## src/rtl/mcu51_serial_pkg.sv

```systemverilog
// Purpose : shared types and constants for the MCU51 mode-1 serial port.
// Latency : n/a (declarations only).
// Backpressure: n/a.
// Contents: TX/RX state enums, default bit period and its counter width.
package mcu51_serial_pkg;

    typedef enum logic [1:0] {
        TX_IDLE,
        TX_START,
        TX_DATA,
        TX_STOP
    } tx_state_e;

    typedef enum logic [1:0] {
        RX_IDLE,
        RX_START,
        RX_DATA,
        RX_STOP
    } rx_state_e;

    // Default clock cycles per serial bit and the counter width it needs.
    localparam int BIT_TICKS_DEF = 16;
    localparam int BIT_CNT_W     = $clog2(BIT_TICKS_DEF);

endpackage

```

## src/rtl/mcu51_bit_timer.sv

```systemverilog
// Purpose : per-FSM bit-period counter, 0..TICKS-1, with synchronous load.
// Latency : ticks are combinational from the registered count.
// Backpressure: none; counts whenever i_en is high.
// Ports   : i_clk, i_reset (sync, active-high), i_load (clear count),
//           i_en (advance), o_tick_mid (count == TICKS/2-1),
//           o_tick_end (count == TICKS-1, last cycle of the bit).
module mcu51_bit_timer
    import mcu51_serial_pkg::*;
#(
    parameter int TICKS = BIT_TICKS_DEF,
    parameter int W     = BIT_CNT_W
) (
    input  logic i_clk,
    input  logic i_reset,
    input  logic i_load,
    input  logic i_en,
    output logic o_tick_mid,
    output logic o_tick_end
);

    localparam logic [W-1:0] END_V = W'(TICKS - 1);
    localparam logic [W-1:0] MID_V = W'(TICKS / 2 - 1);

    logic [W-1:0] r_cnt;

    always_ff @(posedge i_clk) begin
        if (i_reset || i_load) begin
            r_cnt <= '0;
        end else if (i_en) begin
            r_cnt <= (r_cnt == END_V) ? '0 : r_cnt + 1'b1;
        end
    end

    assign o_tick_mid = i_en && (r_cnt == MID_V);
    assign o_tick_end = i_en && (r_cnt == END_V);

endmodule

```

## src/rtl/mcu51_serial_port.sv

```systemverilog
// Purpose : 8N1 mode-1 serial port (SBUF/SCON style) for the MCU51 SFR bus.
// Latency : txd goes low one edge after sbuf_wr; ri one edge after stop sample.
// Backpressure: sbuf_wr while a frame is in progress is dropped; RX bytes
//           completing while ri=1 are dropped and flagged in o_rx_ovr.
// Ports   : i_clk, i_reset (sync, active-high), i_sbuf_wr/i_wdata (TX write),
//           i_ti_clr, i_ri_clr (flag clears), i_ren (RX enable), i_rxd (async),
//           o_txd, o_rdata, o_ti, o_ri, o_tx_busy, o_rx_ovr, o_rx_fe.
module mcu51_serial_port
    import mcu51_serial_pkg::*;
#(
    parameter int BIT_TICKS = BIT_TICKS_DEF
) (
    input  logic       i_clk,
    input  logic       i_reset,
    input  logic       i_sbuf_wr,
    input  logic [7:0] i_wdata,
    input  logic       i_ti_clr,
    input  logic       i_ri_clr,
    input  logic       i_ren,
    input  logic       i_rxd,
    output logic       o_txd,
    output logic [7:0] o_rdata,
    output logic       o_ti,
    output logic       o_ri,
    output logic       o_tx_busy,
    output logic       o_rx_ovr,
    output logic       o_rx_fe
);

    localparam int CNT_W = $clog2(BIT_TICKS);

    // ------------------------------------------------------------------
    // Transmitter
    // ------------------------------------------------------------------
    tx_state_e  r_tx_state, w_tx_nxt;
    logic [7:0] r_tx_sh;
    logic [2:0] r_tx_bit;
    logic       r_ti;
    logic       w_tx_load, w_tx_accept, w_tx_shift, w_ti_set;
    logic       w_tx_end, w_tx_mid_unused;
    logic       w_tx_en;

    assign w_tx_en = (r_tx_state != TX_IDLE);

    mcu51_bit_timer #(.TICKS(BIT_TICKS), .W(CNT_W)) u_tx_timer (
        .i_clk      (i_clk),
        .i_reset    (i_reset),
        .i_load     (w_tx_load),
        .i_en       (w_tx_en),
        .o_tick_mid (w_tx_mid_unused),
        .o_tick_end (w_tx_end)
    );

    always_comb begin
        w_tx_nxt    = r_tx_state;
        w_tx_load   = 1'b0;
        w_tx_accept = 1'b0;
        w_tx_shift  = 1'b0;
        w_ti_set    = 1'b0;
        case (r_tx_state)
            TX_IDLE: begin
                if (i_sbuf_wr) begin
                    w_tx_nxt    = TX_START;
                    w_tx_load   = 1'b1;
                    w_tx_accept = 1'b1;
                end
            end
            TX_START: begin
                if (w_tx_end) begin
                    w_tx_nxt  = TX_DATA;
                    w_tx_load = 1'b1;
                end
            end
            TX_DATA: begin
                if (w_tx_end) begin
                    w_tx_shift = 1'b1;
                    if (r_tx_bit == 3'd7) begin
                        w_tx_nxt  = TX_STOP;
                        w_tx_load = 1'b1;
                    end
                end
            end
            TX_STOP: begin
                if (w_tx_end) begin
                    w_ti_set  = 1'b1;
                    w_tx_load = 1'b1;
                    // A write landing on the completion cycle chains straight
                    // into the next start bit.
                    if (i_sbuf_wr) begin
                        w_tx_nxt    = TX_START;
                        w_tx_accept = 1'b1;
                    end else begin
                        w_tx_nxt = TX_IDLE;
                    end
                end
            end
            default: w_tx_nxt = TX_IDLE;
        endcase
    end

    always_ff @(posedge i_clk) begin
        if (i_reset) begin
            r_tx_state <= TX_IDLE;
            r_tx_sh    <= 8'h00;
            r_tx_bit   <= 3'd0;
            r_ti       <= 1'b0;
        end else begin
            r_tx_state <= w_tx_nxt;
            if (w_tx_accept) begin
                r_tx_sh  <= i_wdata;
                r_tx_bit <= 3'd0;
            end else if (w_tx_shift) begin
                r_tx_sh  <= {1'b0, r_tx_sh[7:1]};
                r_tx_bit <= r_tx_bit + 3'd1;
            end
            // Set wins over a coincident clear.
            if (w_ti_set)      r_ti <= 1'b1;
            else if (i_ti_clr) r_ti <= 1'b0;
        end
    end

    always_comb begin
        case (r_tx_state)
            TX_START: o_txd = 1'b0;
            TX_DATA:  o_txd = r_tx_sh[0];
            default:  o_txd = 1'b1;
        endcase
    end

    assign o_ti      = r_ti;
    assign o_tx_busy = (r_tx_state != TX_IDLE);

    // ------------------------------------------------------------------
    // Receiver
    // ------------------------------------------------------------------
    rx_state_e  r_rx_state, w_rx_nxt;
    logic       r_rxd_m, r_rxd_s, r_rxd_d;
    logic [7:0] r_rx_sh;
    logic [2:0] r_rx_bit;
    logic [7:0] r_rdata;
    logic       r_ri, r_ovr, r_fe;
    logic       w_rx_load, w_rx_start, w_rx_shift, w_rx_done;
    logic       w_rx_mid, w_rx_end, w_rx_en;
    logic       w_ri_set, w_ovr_set, w_fe_set;

    assign w_rx_en = (r_rx_state != RX_IDLE);

    mcu51_bit_timer #(.TICKS(BIT_TICKS), .W(CNT_W)) u_rx_timer (
        .i_clk      (i_clk),
        .i_reset    (i_reset),
        .i_load     (w_rx_load),
        .i_en       (w_rx_en),
        .o_tick_mid (w_rx_mid),
        .o_tick_end (w_rx_end)
    );

    always_comb begin
        w_rx_nxt   = r_rx_state;
        w_rx_load  = 1'b0;
        w_rx_start = 1'b0;
        w_rx_shift = 1'b0;
        w_rx_done  = 1'b0;
        if (!i_ren && (r_rx_state != RX_IDLE)) begin
            w_rx_nxt = RX_IDLE;
        end else begin
            case (r_rx_state)
                RX_IDLE: begin
                    if (i_ren && r_rxd_d && !r_rxd_s) begin
                        w_rx_nxt   = RX_START;
                        w_rx_load  = 1'b1;
                        w_rx_start = 1'b1;
                    end
                end
                RX_START: begin
                    // Mid start bit: reload so every later tick_end is mid-bit.
                    if (w_rx_mid) begin
                        if (r_rxd_s) begin
                            w_rx_nxt = RX_IDLE;
                        end else begin
                            w_rx_nxt  = RX_DATA;
                            w_rx_load = 1'b1;
                        end
                    end
                end
                RX_DATA: begin
                    if (w_rx_end) begin
                        w_rx_shift = 1'b1;
                        if (r_rx_bit == 3'd7) begin
                            w_rx_nxt  = RX_STOP;
                            w_rx_load = 1'b1;
                        end
                    end
                end
                RX_STOP: begin
                    if (w_rx_end) begin
                        w_rx_done = 1'b1;
                        w_rx_nxt  = RX_IDLE;
                    end
                end
                default: w_rx_nxt = RX_IDLE;
            endcase
        end
    end

    assign w_ri_set  = w_rx_done &&  r_rxd_s && !r_ri;
    assign w_ovr_set = w_rx_done &&  r_rxd_s &&  r_ri;
    assign w_fe_set  = w_rx_done && !r_rxd_s;

    always_ff @(posedge i_clk) begin
        if (i_reset) begin
            r_rxd_m    <= 1'b1;
            r_rxd_s    <= 1'b1;
            r_rxd_d    <= 1'b1;
            r_rx_state <= RX_IDLE;
            r_rx_sh    <= 8'h00;
            r_rx_bit   <= 3'd0;
            r_rdata    <= 8'h00;
            r_ri       <= 1'b0;
            r_ovr      <= 1'b0;
            r_fe       <= 1'b0;
        end else begin
            r_rxd_m    <= i_rxd;
            r_rxd_s    <= r_rxd_m;
            r_rxd_d    <= r_rxd_s;
            r_rx_state <= w_rx_nxt;
            if (w_rx_start) begin
                r_rx_bit <= 3'd0;
            end else if (w_rx_shift) begin
                // LSB arrives first, so shift in from the top.
                r_rx_sh  <= {r_rxd_s, r_rx_sh[7:1]};
                r_rx_bit <= r_rx_bit + 3'd1;
            end
            if (w_ri_set) r_rdata <= r_rx_sh;
            if (w_ri_set)      r_ri <= 1'b1;
            else if (i_ri_clr) r_ri <= 1'b0;
            if (w_ovr_set)     r_ovr <= 1'b1;
            else if (i_ri_clr) r_ovr <= 1'b0;
            if (w_fe_set)      r_fe <= 1'b1;
            else if (i_ri_clr) r_fe <= 1'b0;
        end
    end

    assign o_rdata  = r_rdata;
    assign o_ri     = r_ri;
    assign o_rx_ovr = r_ovr;
    assign o_rx_fe  = r_fe;

endmodule

```

## config.mk

```make
export PLATFORM = asap7
export DESIGN_NAME = mcu51_serial_port
export DESIGN_NICKNAME = d
export VERILOG_FILES = /design/src/rtl/mcu51_serial_pkg.sv /design/src/rtl/mcu51_bit_timer.sv /design/src/rtl/mcu51_serial_port.sv
export SDC_FILE = /design/constraint.sdc
export NUM_CORES = 1
export LEC_CHECK = 0
export BUFFER_PORTS_ARGS = -buffer_cell BUFx2_ASAP7_75t_R
export CAP_MARGIN = 20
export CORE_UTILIZATION = 59
export CORNER = WC
export DETAILED_ROUTE_END_ITERATION = 16
export GPL_TIMING_DRIVEN = 0
export PLACE_DENSITY = 0.91
export SLEW_MARGIN = 20
export SYNTH_ARGS = -nofsm -noshare
export SYNTH_HDL_FRONTEND = slang
export SYNTH_HIERARCHICAL = 1
export SYNTH_MINIMUM_KEEP_SIZE = 0
export SYNTH_SLANG_ARGS = --single-unit
```

## constraint.sdc

```tcl
# times in ps, capacitances in fF
create_clock -name i_clk -period 730 [get_ports i_clk]
set_clock_uncertainty 5 [all_clocks]
set_input_delay 73 -clock i_clk [delete_from_list [all_inputs] [get_ports i_clk]]
set_output_delay 73 -clock i_clk [all_outputs]
set_load 5 [all_outputs]
```

==> results of run 1 <==
-- worst max-delay path by stage --
stage	from	end	slack (ps)	depth (start not counted)
finish	r_rx_state[0]	u_rx_timer/r_cnt[3]	51	14
global route	r_rx_state[0]	u_rx_timer/r_cnt[3]	30	14
CTS	r_rx_state[0]	u_rx_timer/r_cnt[3]	59	14
detailed placement	r_rx_state[0]	u_rx_timer/r_cnt[3]	74	14
global placement	r_rx_state[0]	u_rx_timer/r_cnt[3]	80	14
floorplan	r_tx_state[1]	u_tx_timer/r_cnt[3]	103	13
-- power by group through the flow --
stage,clock (mW),combinational (mW),sequential [mW]
2_1_floorplan,0,0.0127,0.0681
3_3_place_gp,0,0.0152,0.0681
3_5_place_dp,0,0.0153,0.0682
4_1_cts,0.0314,0.0154,0.0656
5_1_grt,0.0329,0.0162,0.0657
6_report,0.0308,0.0155,0.0655
-- metrics by stage --
| stage | instance area (um2) | hold WS [ps] | cells | utilization (%) | setup slack, ps |
|---|---|---|---|---|---|
| after floorplan | 35.6 | 62.4 | 287 | - | 103 |
| after CTS | 40.0 | 3.08 | 379 | 68.5 | 58.9 |
| after global placement | 39.3 | 62.6 | 371 | 67.3 | 79.9 |
| after detailed placement | 39.3 | 63.4 | 371 | 67.3 | 73.9 |
| after global routing | 40.1 | 2.61 | 380 | 68.6 | 29.8 |
| final | 40.1 | 6.86 | 380 | 68.6 | 50.9 |
-- layout make-up --
class                           count  area (um2)  area share, %
Buffer                             36        3.11           7.75
Clock buffer                        6       0.569           1.42
Clock inverter                      2       0.146          0.364
Inverter                           43        1.92           4.80
Multi-Input combinational cell    159        16.3           40.6
Sequential cell                    49        14.3           35.7
Tap cell                           56        1.63           4.08
Timing Repair Buffer               29        2.11           5.28
-- worst max-delay path, delay by kind of cell, from the launching register on --
family	cells	cell delay, ps
AOI/OAI and AO/OA	2	65
buffers and inverters	4	159
DFF	1	93
and+or+nand+nor	8	334
-- sequential cells by signal (all words and copies together) (netlist names), 2 cells and up --
name and cells:
u_tx_timer/r_cnt 4, r_tx_state 2, r_tx_sh 8, r_rx_sh 8, r_rx_state 2, r_rx_bit 3, o_rdata 8, r_tx_bit 3
u_rx_timer/r_cnt 4
-- per-layer routing --
metal  wire length [um]  up-vias
M1                    -     1008
M3                  281      140
M7                    0        -
M4                   56       26
M2                  204     1276
M6                    0        0
M5                   18        0
==> impl_metrics.xml, run 1 <==
<?xml version="1.0" encoding="UTF-8"?>
<metrics>
  <group name="sta">
    <metric name="final.period_utilization" unit="%">93.0</metric>
    <metric name="final_hold_viol_count" unit="">0</metric>
    <metric name="worst_slew_pin_slew" unit="ps">97.4</metric>
    <metric name="highest_clock_rate" unit="MHz">1470</metric>
    <metric name="worst_slew_margin_rel" unit="%">69.6</metric>
    <metric name="report.final.slew_viol_count" unit="">0</metric>
    <metric name="setup_violation_total_in_the_final_timing_report" unit="">0</metric>
    <metric name="setup-tns-final" unit="ps">0</metric>
    <metric name="grt_setup_unrepaired" unit="">no</metric>
    <metric name="period_minus_slack" unit="ps">679</metric>
  </group>
  <group name="pwr">
    <metric name="combinational_cell_fraction_of_total_power" unit="%">13.9</metric>
    <metric name="ir_worst_vdd" unit="uV">933</metric>
    <metric name="p_leak" unit="nW">553</metric>
    <metric name="power.share.sequential" unit="%">58.6</metric>
    <metric name="power_consumption" unit="mW">0.112</metric>
    <metric name="p_switching" unit="mW">0.0290</metric>
    <metric name="netSwitchingFraction" unit="%">25.9</metric>
    <metric name="power.density_cell_area" unit="mW/mm2">2790</metric>
    <metric name="share_clk_of_total_power" unit="%">27.5</metric>
    <metric name="int_pwr" unit="mW">0.0823</metric>
  </group>
  <group name="setup_path">
    <metric name="critical_path.reg2reg.endpoint" unit="">u_rx_timer/r_cnt[3]</metric>
    <metric name="critical_path.cell_chain" unit="">BUFx6f, AND2x2, INVx1, INVx2, OR4x1, NOR2x1, NAND2x1, OR3x1, BUFx2, NOR2x1, AO21x1, NOR2x1, AND5x1, AO21x2</metric>
    <metric name="worstSetupPathType" unit="">register to register</metric>
    <metric name="most_prevalent_standard_cell_on_the_critical_path" unit="">NOR2x1_ASAP7_75t_R</metric>
    <metric name="critPathArrivalTime" unit="ps">739</metric>
    <metric name="r2r.worst_path.cells" unit="">14</metric>
    <metric name="required" unit="ps">790</metric>
    <metric name="crit_slowest_cell" unit="">DFFHQNx1_ASAP7_75t_R</metric>
    <metric name="regToRegStartpoint" unit="">r_rx_state[0]</metric>
    <metric name="r2r_slack" unit="ps">51</metric>
    <metric name="worst_setup_path_start_kind" unit="">register</metric>
    <metric name="cp_max_fo" unit="">10</metric>
    <metric name="slowest_delay" unit="ps">93</metric>
    <metric name="setup.worst_path.end_class" unit="">register</metric>
  </group>
  <group name="clock_tree">
    <metric name="htree_num_levels" unit="">2</metric>
    <metric name="cts_tree" unit="">done</metric>
    <metric name="numCtsBuffers" unit="">5</metric>
    <metric name="cts.clk_slew.worst_paths" unit="ps">68</metric>
    <metric name="postCtsHoldBufs" unit="">0</metric>
    <metric name="cts_num_sinks" unit="">49</metric>
    <metric name="clock_latency_of_the_later_clocked_register_in_the_worst_skew_pair" unit="ps">86</metric>
    <metric name="cts.repair.resized" unit="">0</metric>
    <metric name="clock-root-buffer" unit="">BUFx2_ASAP7_75t_R</metric>
    <metric name="max-clock-path-buffers" unit="">2</metric>
    <metric name="cts_setup_buffers" unit="">0</metric>
  </group>
  <group name="finish">
    <metric name="flow.area_growth_from_synthesis" unit="%">12.5</metric>
    <metric name="fraction_of_layout_instances_using_a_drive_strength_above_1" unit="%">40.4</metric>
    <metric name="n_fill_cell" unit="">283</metric>
    <metric name="top_library_cells_by_usage_in_the_layout_fill_and_taps_aside" unit="">BUFx2_ASAP7_75t_R, DFFHQNx1_ASAP7_75t_R, INVx1_ASAP7_75t_R</metric>
    <metric name="mostFrequentLayoutCell" unit="">BUFx2_ASAP7_75t_R</metric>
    <metric name="num_antenna_cells" unit="">0</metric>
    <metric name="finish.net_count" unit="">338</metric>
  </group>
  <group name="hold_path">
    <metric name="worstHoldStart" unit="">i_wdata[7]</metric>
    <metric name="holdCritPathClass" unit="">input port to register</metric>
    <metric name="worstHoldEndpoint" unit="">r_tx_sh[7]</metric>
    <metric name="min_path_cells" unit="">3</metric>
  </group>
  <group name="grt">
    <metric name="globalRouteOverflowTotal" unit="">0</metric>
    <metric name="grtUsagem2" unit="%">15.3</metric>
    <metric name="grt_use_m3" unit="%">16.0</metric>
    <metric name="track_usage" unit="%">7.42</metric>
    <metric name="first_pass_grt_wire_length" unit="um">957</metric>
    <metric name="gr-max-usage-layer" unit="">M3</metric>
    <metric name="first_global_vias" unit="">2352</metric>
    <metric name="largest_net_degree_at_the_start_of_global_routing" unit="">16</metric>
    <metric name="use_m4" unit="%">2.51</metric>
  </group>
  <group name="placed_design">
    <metric name="gp_congestion" unit="">0.522</metric>
    <metric name="port_buffer_count" unit="">28</metric>
    <metric name="detailed_placer_s_ending_hpwl" unit="um">419</metric>
  </group>
  <group name="detailed_routing">
    <metric name="vias_per_cell" unit="">6.45</metric>
    <metric name="via_count" unit="">2450</metric>
    <metric name="routedWlPerCell" unit="um">1.48</metric>
    <metric name="post_drt_antenna_nets" unit="">0</metric>
    <metric name="drt_iter0_drc" unit="">49</metric>
    <metric name="drt_wl_total" unit="um">561</metric>
    <metric name="drtPass1Iterations" unit="">4</metric>
    <metric name="drt_drc_violations_left" unit="">0</metric>
  </group>
  <group name="run">
    <metric name="number_of_max_cap_violations" unit="">0</metric>
  </group>
  <group name="die">
    <metric name="dieWidth" unit="um">9.77</metric>
    <metric name="die_height" unit="um">9.77</metric>
    <metric name="starting_density" unit="%">61.0</metric>
    <metric name="floorplan.rows" unit="">28</metric>
    <metric name="die-area" unit="um2">95.4</metric>
    <metric name="core_box_area" unit="um2">58.4</metric>
    <metric name="design.portCount" unit="">29</metric>
  </group>
  <group name="synthesis">
    <metric name="netlist_area" unit="um2">35.6</metric>
    <metric name="ys.warnings.count" unit="">34</metric>
    <metric name="synth.avg_cell_area" unit="um2">0.124</metric>
    <metric name="syn-instance-count" unit="">287</metric>
    <metric name="syn-num-nets" unit="">302</metric>
  </group>
  <group name="status">
    <metric name="outcome" unit="">completed</metric>
  </group>
</metrics>
Note: power is estimated with default switching activity, not from simulation.
==> inputs of run 2 (changes only) <==
--- a/config.mk
+++ b/config.mk
@@ -7,11 +7,12 @@
 export LEC_CHECK = 0
 export BUFFER_PORTS_ARGS = -buffer_cell BUFx2_ASAP7_75t_R
 export CAP_MARGIN = 20
-export CORE_UTILIZATION = 59
+export CORE_UTILIZATION = 63
 export CORNER = WC
 export DETAILED_ROUTE_END_ITERATION = 16
 export GPL_TIMING_DRIVEN = 0
-export PLACE_DENSITY = 0.91
+export MAX_ROUTING_LAYER = M5
+export PLACE_DENSITY = 0.95
 export SLEW_MARGIN = 20
 export SYNTH_ARGS = -nofsm -noshare
 export SYNTH_HDL_FRONTEND = slang
==> constraint.sdc (replaced) <==
# times in ps, capacitances in fF
create_clock -name i_clk -period 810 [get_ports i_clk]
set_clock_uncertainty 5 [all_clocks]
set_input_delay 81 -clock i_clk [delete_from_list [all_inputs] [get_ports i_clk]]
set_output_delay 81 -clock i_clk [all_outputs]
set_load 5 [all_outputs]
==> impl_metrics.xml, run 2 (same netlist as run 1, synthesis figures left out) <==
<?xml version="1.0" encoding="UTF-8"?>
<metrics>
  <group name="status">
    <metric name="outcome" unit="">completed</metric>
  </group>
  <group name="clock_tree">
    <metric name="max-clock-path-buffers" unit="">2</metric>
    <metric name="htree_num_levels" unit="">2</metric>
    <metric name="clock-root-buffer" unit="">BUFx2_ASAP7_75t_R</metric>
    <metric name="cts_tree" unit="">done</metric>
    <metric name="cts_setup_buffers" unit="">0</metric>
    <metric name="cts.repair.resized" unit="">0</metric>
    <metric name="postCtsHoldBufs" unit="">0</metric>
    <metric name="numCtsBuffers" unit="">5</metric>
    <metric name="clock_latency_of_the_later_clocked_register_in_the_worst_skew_pair" unit="ps">88</metric>
    <metric name="cts.clk_slew.worst_paths" unit="ps">73</metric>
    <metric name="cts_num_sinks" unit="">49</metric>
  </group>
  <group name="grt">
    <metric name="first_global_vias" unit="">2303</metric>
    <metric name="globalRouteOverflowTotal" unit="">0</metric>
    <metric name="track_usage" unit="%">10.6</metric>
    <metric name="largest_net_degree_at_the_start_of_global_routing" unit="">17</metric>
    <metric name="first_pass_grt_wire_length" unit="um">947</metric>
  </group>
  <group name="finish">
    <metric name="mostFrequentLayoutCell" unit="">BUFx2_ASAP7_75t_R</metric>
    <metric name="top_library_cells_by_usage_in_the_layout_fill_and_taps_aside" unit="">BUFx2_ASAP7_75t_R, DFFHQNx1_ASAP7_75t_R, INVx1_ASAP7_75t_R</metric>
    <metric name="finish.net_count" unit="">338</metric>
    <metric name="finish.utilization" unit="%">75.4</metric>
    <metric name="layout.cells.non_filler" unit="">378</metric>
    <metric name="n_fill_cell" unit="">263</metric>
    <metric name="fraction_of_layout_instances_using_a_drive_strength_above_1" unit="%">40.4</metric>
    <metric name="flow.area_growth_from_synthesis" unit="%">15.1</metric>
    <metric name="num_antenna_cells" unit="">0</metric>
  </group>
  <group name="pwr">
    <metric name="ir_worst_vdd" unit="uV">1050</metric>
    <metric name="power.density_cell_area" unit="mW/mm2">3080</metric>
    <metric name="p_leak" unit="nW">576</metric>
  </group>
  <group name="die">
    <metric name="floorplan.rows" unit="">27</metric>
    <metric name="design.portCount" unit="">29</metric>
    <metric name="die-area" unit="um2">90.6</metric>
    <metric name="starting_density" unit="%">65.5</metric>
    <metric name="die_height" unit="um">9.52</metric>
    <metric name="dieWidth" unit="um">9.52</metric>
    <metric name="core_box_area" unit="um2">54.3</metric>
  </group>
  <group name="setup_path">
    <metric name="critical_path.cell_chain" unit="">BUFx6f, AND2x2, INVx1, INVx2, OR4x1, NOR2x1, NAND2x1, OR3x1, BUFx2, NOR2x1, AO21x1, NOR2x1, AND5x1, AO21x2</metric>
    <metric name="critPathArrivalTime" unit="ps">736</metric>
    <metric name="critical_path_buf_inv_count" unit="">4</metric>
    <metric name="regToRegStartpoint" unit="">r_rx_state[1]</metric>
    <metric name="crit_slowest_cell" unit="">DFFHQNx1_ASAP7_75t_R</metric>
    <metric name="cp_max_fo" unit="">10</metric>
    <metric name="most_prevalent_standard_cell_on_the_critical_path" unit="">NOR2x1_ASAP7_75t_R</metric>
    <metric name="setup.worst_path.end_class" unit="">register</metric>
    <metric name="slowest_delay" unit="ps">95</metric>
    <metric name="worstSetupPathType" unit="">register to register</metric>
    <metric name="worst_setup_path_start_kind" unit="">register</metric>
    <metric name="required" unit="ps">872</metric>
    <metric name="critical-path-top-delay-family" unit="">simple AND/OR/NAND/NOR gates</metric>
    <metric name="cp-startpoint" unit="">r_rx_state[1]</metric>
  </group>
  <group name="detailed_routing">
    <metric name="drt_wl_total" unit="um">561</metric>
    <metric name="drt_iter0_drc" unit="">49</metric>
    <metric name="drtPass1Iterations" unit="">4</metric>
    <metric name="m4_length" unit="um">45</metric>
    <metric name="post_drt_antenna_nets" unit="">0</metric>
    <metric name="routedWlPerCell" unit="um">1.48</metric>
    <metric name="via_count" unit="">2411</metric>
    <metric name="m3_length" unit="um">286</metric>
    <metric name="vias_per_cell" unit="">6.38</metric>
    <metric name="m2_length" unit="um">211</metric>
    <metric name="drt_drc_violations_left" unit="">0</metric>
  </group>
  <group name="hold_path">
    <metric name="worstHoldStart" unit="">i_wdata[7]</metric>
    <metric name="holdCritPathClass" unit="">input port to register</metric>
  </group>
  <group name="sta">
    <metric name="setup_violation_total_in_the_final_timing_report" unit="">0</metric>
    <metric name="worst_slew_pin_slew" unit="ps">100</metric>
    <metric name="report.final.slew_viol_count" unit="">0</metric>
    <metric name="period_minus_slack" unit="ps">674</metric>
    <metric name="grt_setup_unrepaired" unit="">no</metric>
    <metric name="final_hold_viol_count" unit="">0</metric>
    <metric name="highest_clock_rate" unit="MHz">1480</metric>
    <metric name="worst_slew_margin_rel" unit="%">68.7</metric>
    <metric name="setup-tns-final" unit="ps">0</metric>
    <metric name="final.period_utilization" unit="%">83.2</metric>
  </group>
  <group name="placed_design">
    <metric name="gp_congestion" unit="">0.553</metric>
    <metric name="port_buffer_count" unit="">28</metric>
    <metric name="detailed_placer_s_ending_hpwl" unit="um">411</metric>
    <metric name="placedCellCount" unit="">369</metric>
  </group>
  <group name="run">
    <metric name="number_of_max_cap_violations" unit="">0</metric>
  </group>
</metrics>
[run 2: routing by layer]
layer | GRT usage [%] | up-vias | share of wire, %
M1 | - | 1007 | -
M2 | 16.7 | 1257 | 38
M3 | 17.2 | 123 | 51
M4 | 3.08 | 24 | 8.0
M5 | 2.40 | 0 | 3.2
M6 | - | 0 | 0
M7 | - | - | 0
[run 2: area by class of cell]
class / instances / area, um2 / share of cell area (%)
buffer: 36 / 3.11 / 7.58
clock buffer: 8 / 1.68 / 4.09
multi-input combinational: 159 / 16.3 / 39.8
timing repair buffer: 29 / 2.11 / 5.16
tap: 54 / 1.57 / 3.84
sequential: 49 / 14.3 / 34.9
inverter: 43 / 1.92 / 4.70
[run 2: metrics by stage]
step / worst slack (ps) / hold slack [ps] / total power [mW] / cell area [um2]
final: 136 / 10.9 / 0.126 / 41.0
after global routing: 114 / 5.71 / 0.129 / 41.0
after CTS: 140 / 7.97 / 0.126 / 40.9
after detailed placement: 157 / 64.9 / 0.0753 / 39.2
after global placement: 158 / 62.4 / 0.0751 / 39.2
after floorplan: 183 / 62.4 / 0.0728 / 35.6
[run 2: final timing paths]
kind,to,slack [ps],cells after the start
setup / recovery,u_rx_timer/r_cnt[3],136,14
hold / removal,r_tx_sh[7],11,3
setup reg to reg,u_rx_timer/r_cnt[3],136,14
hold reg to reg,r_rxd_s,63,1
[run 2: power breakdown]
group | switching [mW] | internal, mW | leakage (nW)
combinational | 0.00741 | 0.00621 | 414
clock | 0.0190 | 0.0341 | 34.4
sequential | 0.000969 | 0.0581 | 128
[run 2: worst reg2reg max path: stages, from the launching register on]
cell and delay [ps]:
DFFHQNx1_ASAP7_75t_R 95, BUFx6f_ASAP7_75t_R 35, AND2x2_ASAP7_75t_R 38, INVx1_ASAP7_75t_R 39, INVx2_ASAP7_75t_R 25, OR4x1_ASAP7_75t_R 45
NOR2x1_ASAP7_75t_R 42, NAND2x1_ASAP7_75t_R 34, OR3x1_ASAP7_75t_R 42, BUFx2_ASAP7_75t_R 61, NOR2x1_ASAP7_75t_R 30, AO21x1_ASAP7_75t_R 39
NOR2x1_ASAP7_75t_R 32, AND5x1_ASAP7_75t_R 67, AO21x2_ASAP7_75t_R 27
==> inputs of run 3 (changes only) <==
--- a/config.mk
+++ b/config.mk
@@ -5,14 +5,15 @@
 export SDC_FILE = /design/constraint.sdc
 export NUM_CORES = 1
 export LEC_CHECK = 0
+export ABC_AREA = 1
 export BUFFER_PORTS_ARGS = -buffer_cell BUFx2_ASAP7_75t_R
 export CAP_MARGIN = 20
-export CORE_UTILIZATION = 63
+export CORE_UTILIZATION = 53
 export CORNER = WC
 export DETAILED_ROUTE_END_ITERATION = 16
 export GPL_TIMING_DRIVEN = 0
 export MAX_ROUTING_LAYER = M5
-export PLACE_DENSITY = 0.95
+export PLACE_DENSITY = 0.87
 export SLEW_MARGIN = 20
 export SYNTH_ARGS = -nofsm -noshare
 export SYNTH_HDL_FRONTEND = slang
==> constraint.sdc (replaced) <==
# times in ps, capacitances in fF
create_clock -name i_clk -period 550 [get_ports i_clk]
set_clock_uncertainty 5 [all_clocks]
set_input_delay 55 -clock i_clk [delete_from_list [all_inputs] [get_ports i_clk]]
set_output_delay 55 -clock i_clk [all_outputs]
set_load 5 [all_outputs]
==> impl_metrics.xml, run 3 <==
<?xml version="1.0" encoding="UTF-8"?>
<metrics>
  <group name="setup_path">
    <metric name="r2r.worst_path.cells" unit="">13</metric>
    <metric name="critical_path_buf_inv_count" unit="">4</metric>
    <metric name="required" unit="ps">609</metric>
    <metric name="regToRegStartpoint" unit="">r_rx_state[1]</metric>
    <metric name="critPathArrivalTime" unit="ps">593</metric>
    <metric name="critical_path.reg2reg.endpoint" unit="">o_rdata[6]</metric>
    <metric name="cp_max_fo" unit="">10</metric>
    <metric name="setup.worst_path.end_class" unit="">register</metric>
    <metric name="worst_setup_path_start_kind" unit="">register</metric>
    <metric name="worstSetupPathType" unit="">register to register</metric>
    <metric name="critical-path-top-delay-family" unit="">simple AND/OR/NAND/NOR gates</metric>
    <metric name="crit_slowest_cell" unit="">DFFHQNx1_ASAP7_75t_R</metric>
    <metric name="most_prevalent_standard_cell_on_the_critical_path" unit="">NOR2x2_ASAP7_75t_R</metric>
    <metric name="critical_path.cell_chain" unit="">BUFx6f, AND2x2, INVx2, INVx3, NOR2x2, AND3x1, AND2x2, NAND2x2, NOR2x2, NAND2x2, BUFx12f, AND2x4, NOR2x2</metric>
    <metric name="r2r_slack" unit="ps">17</metric>
    <metric name="cp-startpoint" unit="">r_rx_state[1]</metric>
    <metric name="slowest_delay" unit="ps">94</metric>
  </group>
  <group name="clock_tree">
    <metric name="clock-root-buffer" unit="">BUFx2_ASAP7_75t_R</metric>
    <metric name="clock_latency_of_the_later_clocked_register_in_the_worst_skew_pair" unit="ps">85</metric>
    <metric name="cts_num_sinks" unit="">49</metric>
    <metric name="max-clock-path-buffers" unit="">2</metric>
    <metric name="numCtsBuffers" unit="">5</metric>
    <metric name="cts.clk_slew.worst_paths" unit="ps">69</metric>
    <metric name="cts_tree" unit="">done</metric>
    <metric name="htree_num_levels" unit="">2</metric>
  </group>
  <group name="finish">
    <metric name="flow.area_growth_from_synthesis" unit="%">15.3</metric>
    <metric name="fraction_of_layout_instances_using_a_drive_strength_above_1" unit="%">38.6</metric>
    <metric name="finish.net_count" unit="">365</metric>
    <metric name="layout.cells.non_filler" unit="">412</metric>
    <metric name="top_library_cells_by_usage_in_the_layout_fill_and_taps_aside" unit="">INVx1_ASAP7_75t_R, BUFx2_ASAP7_75t_R, DFFHQNx1_ASAP7_75t_R</metric>
    <metric name="mostFrequentLayoutCell" unit="">INVx1_ASAP7_75t_R</metric>
    <metric name="num_antenna_cells" unit="">0</metric>
    <metric name="stdcell_area" unit="um2">43.8</metric>
    <metric name="finish.utilization" unit="%">62.1</metric>
  </group>
  <group name="grt">
    <metric name="first_pass_grt_wire_length" unit="um">986</metric>
    <metric name="globalRouteOverflowTotal" unit="">0</metric>
    <metric name="track_usage" unit="%">8.76</metric>
    <metric name="first_global_vias" unit="">2389</metric>
    <metric name="largest_net_degree_at_the_start_of_global_routing" unit="">15</metric>
  </group>
  <group name="placed_design">
    <metric name="port_buffer_count" unit="">28</metric>
    <metric name="placedCellCount" unit="">391</metric>
    <metric name="place_worst_setup_slack" unit="ps">-16.9</metric>
    <metric name="detailed_placer_s_ending_hpwl" unit="um">427</metric>
    <metric name="dpl_cell_area" unit="um2">41.8</metric>
    <metric name="gp_congestion" unit="">0.567</metric>
  </group>
  <group name="sta">
    <metric name="setup-tns-final" unit="ps">0</metric>
    <metric name="period_minus_slack" unit="ps">533</metric>
    <metric name="worst_slew_pin_slew" unit="ps">103</metric>
    <metric name="report.final.slew_viol_count" unit="">0</metric>
    <metric name="final_hold_viol_count" unit="">0</metric>
    <metric name="hold_ws" unit="ps">2.44</metric>
    <metric name="grt_setup_unrepaired" unit="">no</metric>
    <metric name="final.period_utilization" unit="%">96.9</metric>
    <metric name="worst_slew_margin_rel" unit="%">68.0</metric>
    <metric name="post-route-worst-setup-slack" unit="ps">16.9</metric>
    <metric name="highest_clock_rate" unit="MHz">1880</metric>
    <metric name="setup_violation_total_in_the_final_timing_report" unit="">0</metric>
  </group>
  <group name="die">
    <metric name="core_box_area" unit="um2">70.5</metric>
    <metric name="floorplan.rows" unit="">31</metric>
    <metric name="starting_density" unit="%">53.8</metric>
    <metric name="dieWidth" unit="um">10.5</metric>
    <metric name="design.portCount" unit="">29</metric>
    <metric name="die_height" unit="um">10.5</metric>
    <metric name="die-area" unit="um2">109</metric>
  </group>
  <group name="detailed_routing">
    <metric name="post_drt_antenna_nets" unit="">0</metric>
    <metric name="drt_drc_violations_left" unit="">0</metric>
    <metric name="routedWlPerCell" unit="um">1.36</metric>
    <metric name="vias_per_cell" unit="">5.76</metric>
    <metric name="drt_iter0_drc" unit="">39</metric>
    <metric name="drtPass1Iterations" unit="">4</metric>
    <metric name="drt_wl_total" unit="um">559</metric>
    <metric name="via_count" unit="">2375</metric>
  </group>
  <group name="synthesis">
    <metric name="syn-num-nets" unit="">316</metric>
    <metric name="synth.avg_cell_area" unit="um2">0.126</metric>
    <metric name="syn-instance-count" unit="">301</metric>
    <metric name="netlist_area" unit="um2">37.9</metric>
    <metric name="ys.warnings.count" unit="">34</metric>
  </group>
  <group name="pwr">
    <metric name="p_leak" unit="nW">557</metric>
    <metric name="power.density_cell_area" unit="mW/mm2">4020</metric>
    <metric name="power_consumption" unit="mW">0.176</metric>
    <metric name="ir_worst_vdd" unit="uV">1430</metric>
  </group>
  <group name="status">
    <metric name="outcome" unit="">completed</metric>
  </group>
  <group name="hold_path">
    <metric name="worstHoldStart" unit="">i_ren</metric>
    <metric name="holdCritPathClass" unit="">input port to register</metric>
    <metric name="min_path_cells" unit="">3</metric>
    <metric name="worstHoldEndpoint" unit="">r_rx_state[1]</metric>
  </group>
  <group name="run">
    <metric name="number_of_max_cap_violations" unit="">0</metric>
  </group>
</metrics>
## run 3: timing repair
action                     CTS  global route
hold endpoints to repair    11             0
pin swaps                    0             0
gates cloned                 0             0
setup buffers                2             1
resized for setup            2             0
setup endpoints to repair   11             2
hold buffers                11             0
## run 3: worst min-delay path, delay by kind of cell
family / cells / cell delay, ps
buffers and inverters: 1 / 30
AOI/OAI and AO/OA: 2 / 39
## run 3: worst max-delay path by stage
stage	end	slack, ps	depth (start not counted)
2_1_floorplan	u_tx_timer/r_cnt[1]	14	12
3_3_place_gp	o_rdata[6]	-9	12
3_5_place_dp	o_rdata[6]	-17	12
4_1_cts	o_rdata[6]	16	13
5_1_grt	o_rdata[6]	1	13
6_report	o_rdata[6]	17	13
## run 3: routing by layer
metal,GRT usage (%),vias up,share of wire (%),wire (um)
M1,-,1027,-,-
M2,12.9,1253,37,208
M3,15.3,73,55,306
M4,2.20,22,4.7,26
M5,1.99,0,3.0,17
M6,-,0,0,0
M7,-,-,0,0
## run 3: final cells by class
| type | count | area [um2] |
|---|---|---|
| Buffer | 8 | 0.948 |
| Tap cell | 62 | 1.81 |
| Fill cell | 358 | 26.8 |
| Clock buffer | 7 | 0.919 |
| Multi-Input combinational cell | 179 | 19.7 |
| Sequential cell | 49 | 14.3 |
| Timing Repair Buffer | 42 | 3.06 |
| Inverter | 65 | 3.05 |
## run 3: report_power, final
group | switching (mW) | internal, mW
clock network | 0.0266 | 0.0242
logic | 0.0212 | 0.0136
registers | 0.00234 | 0.0872
total | 0.0502 | 0.125
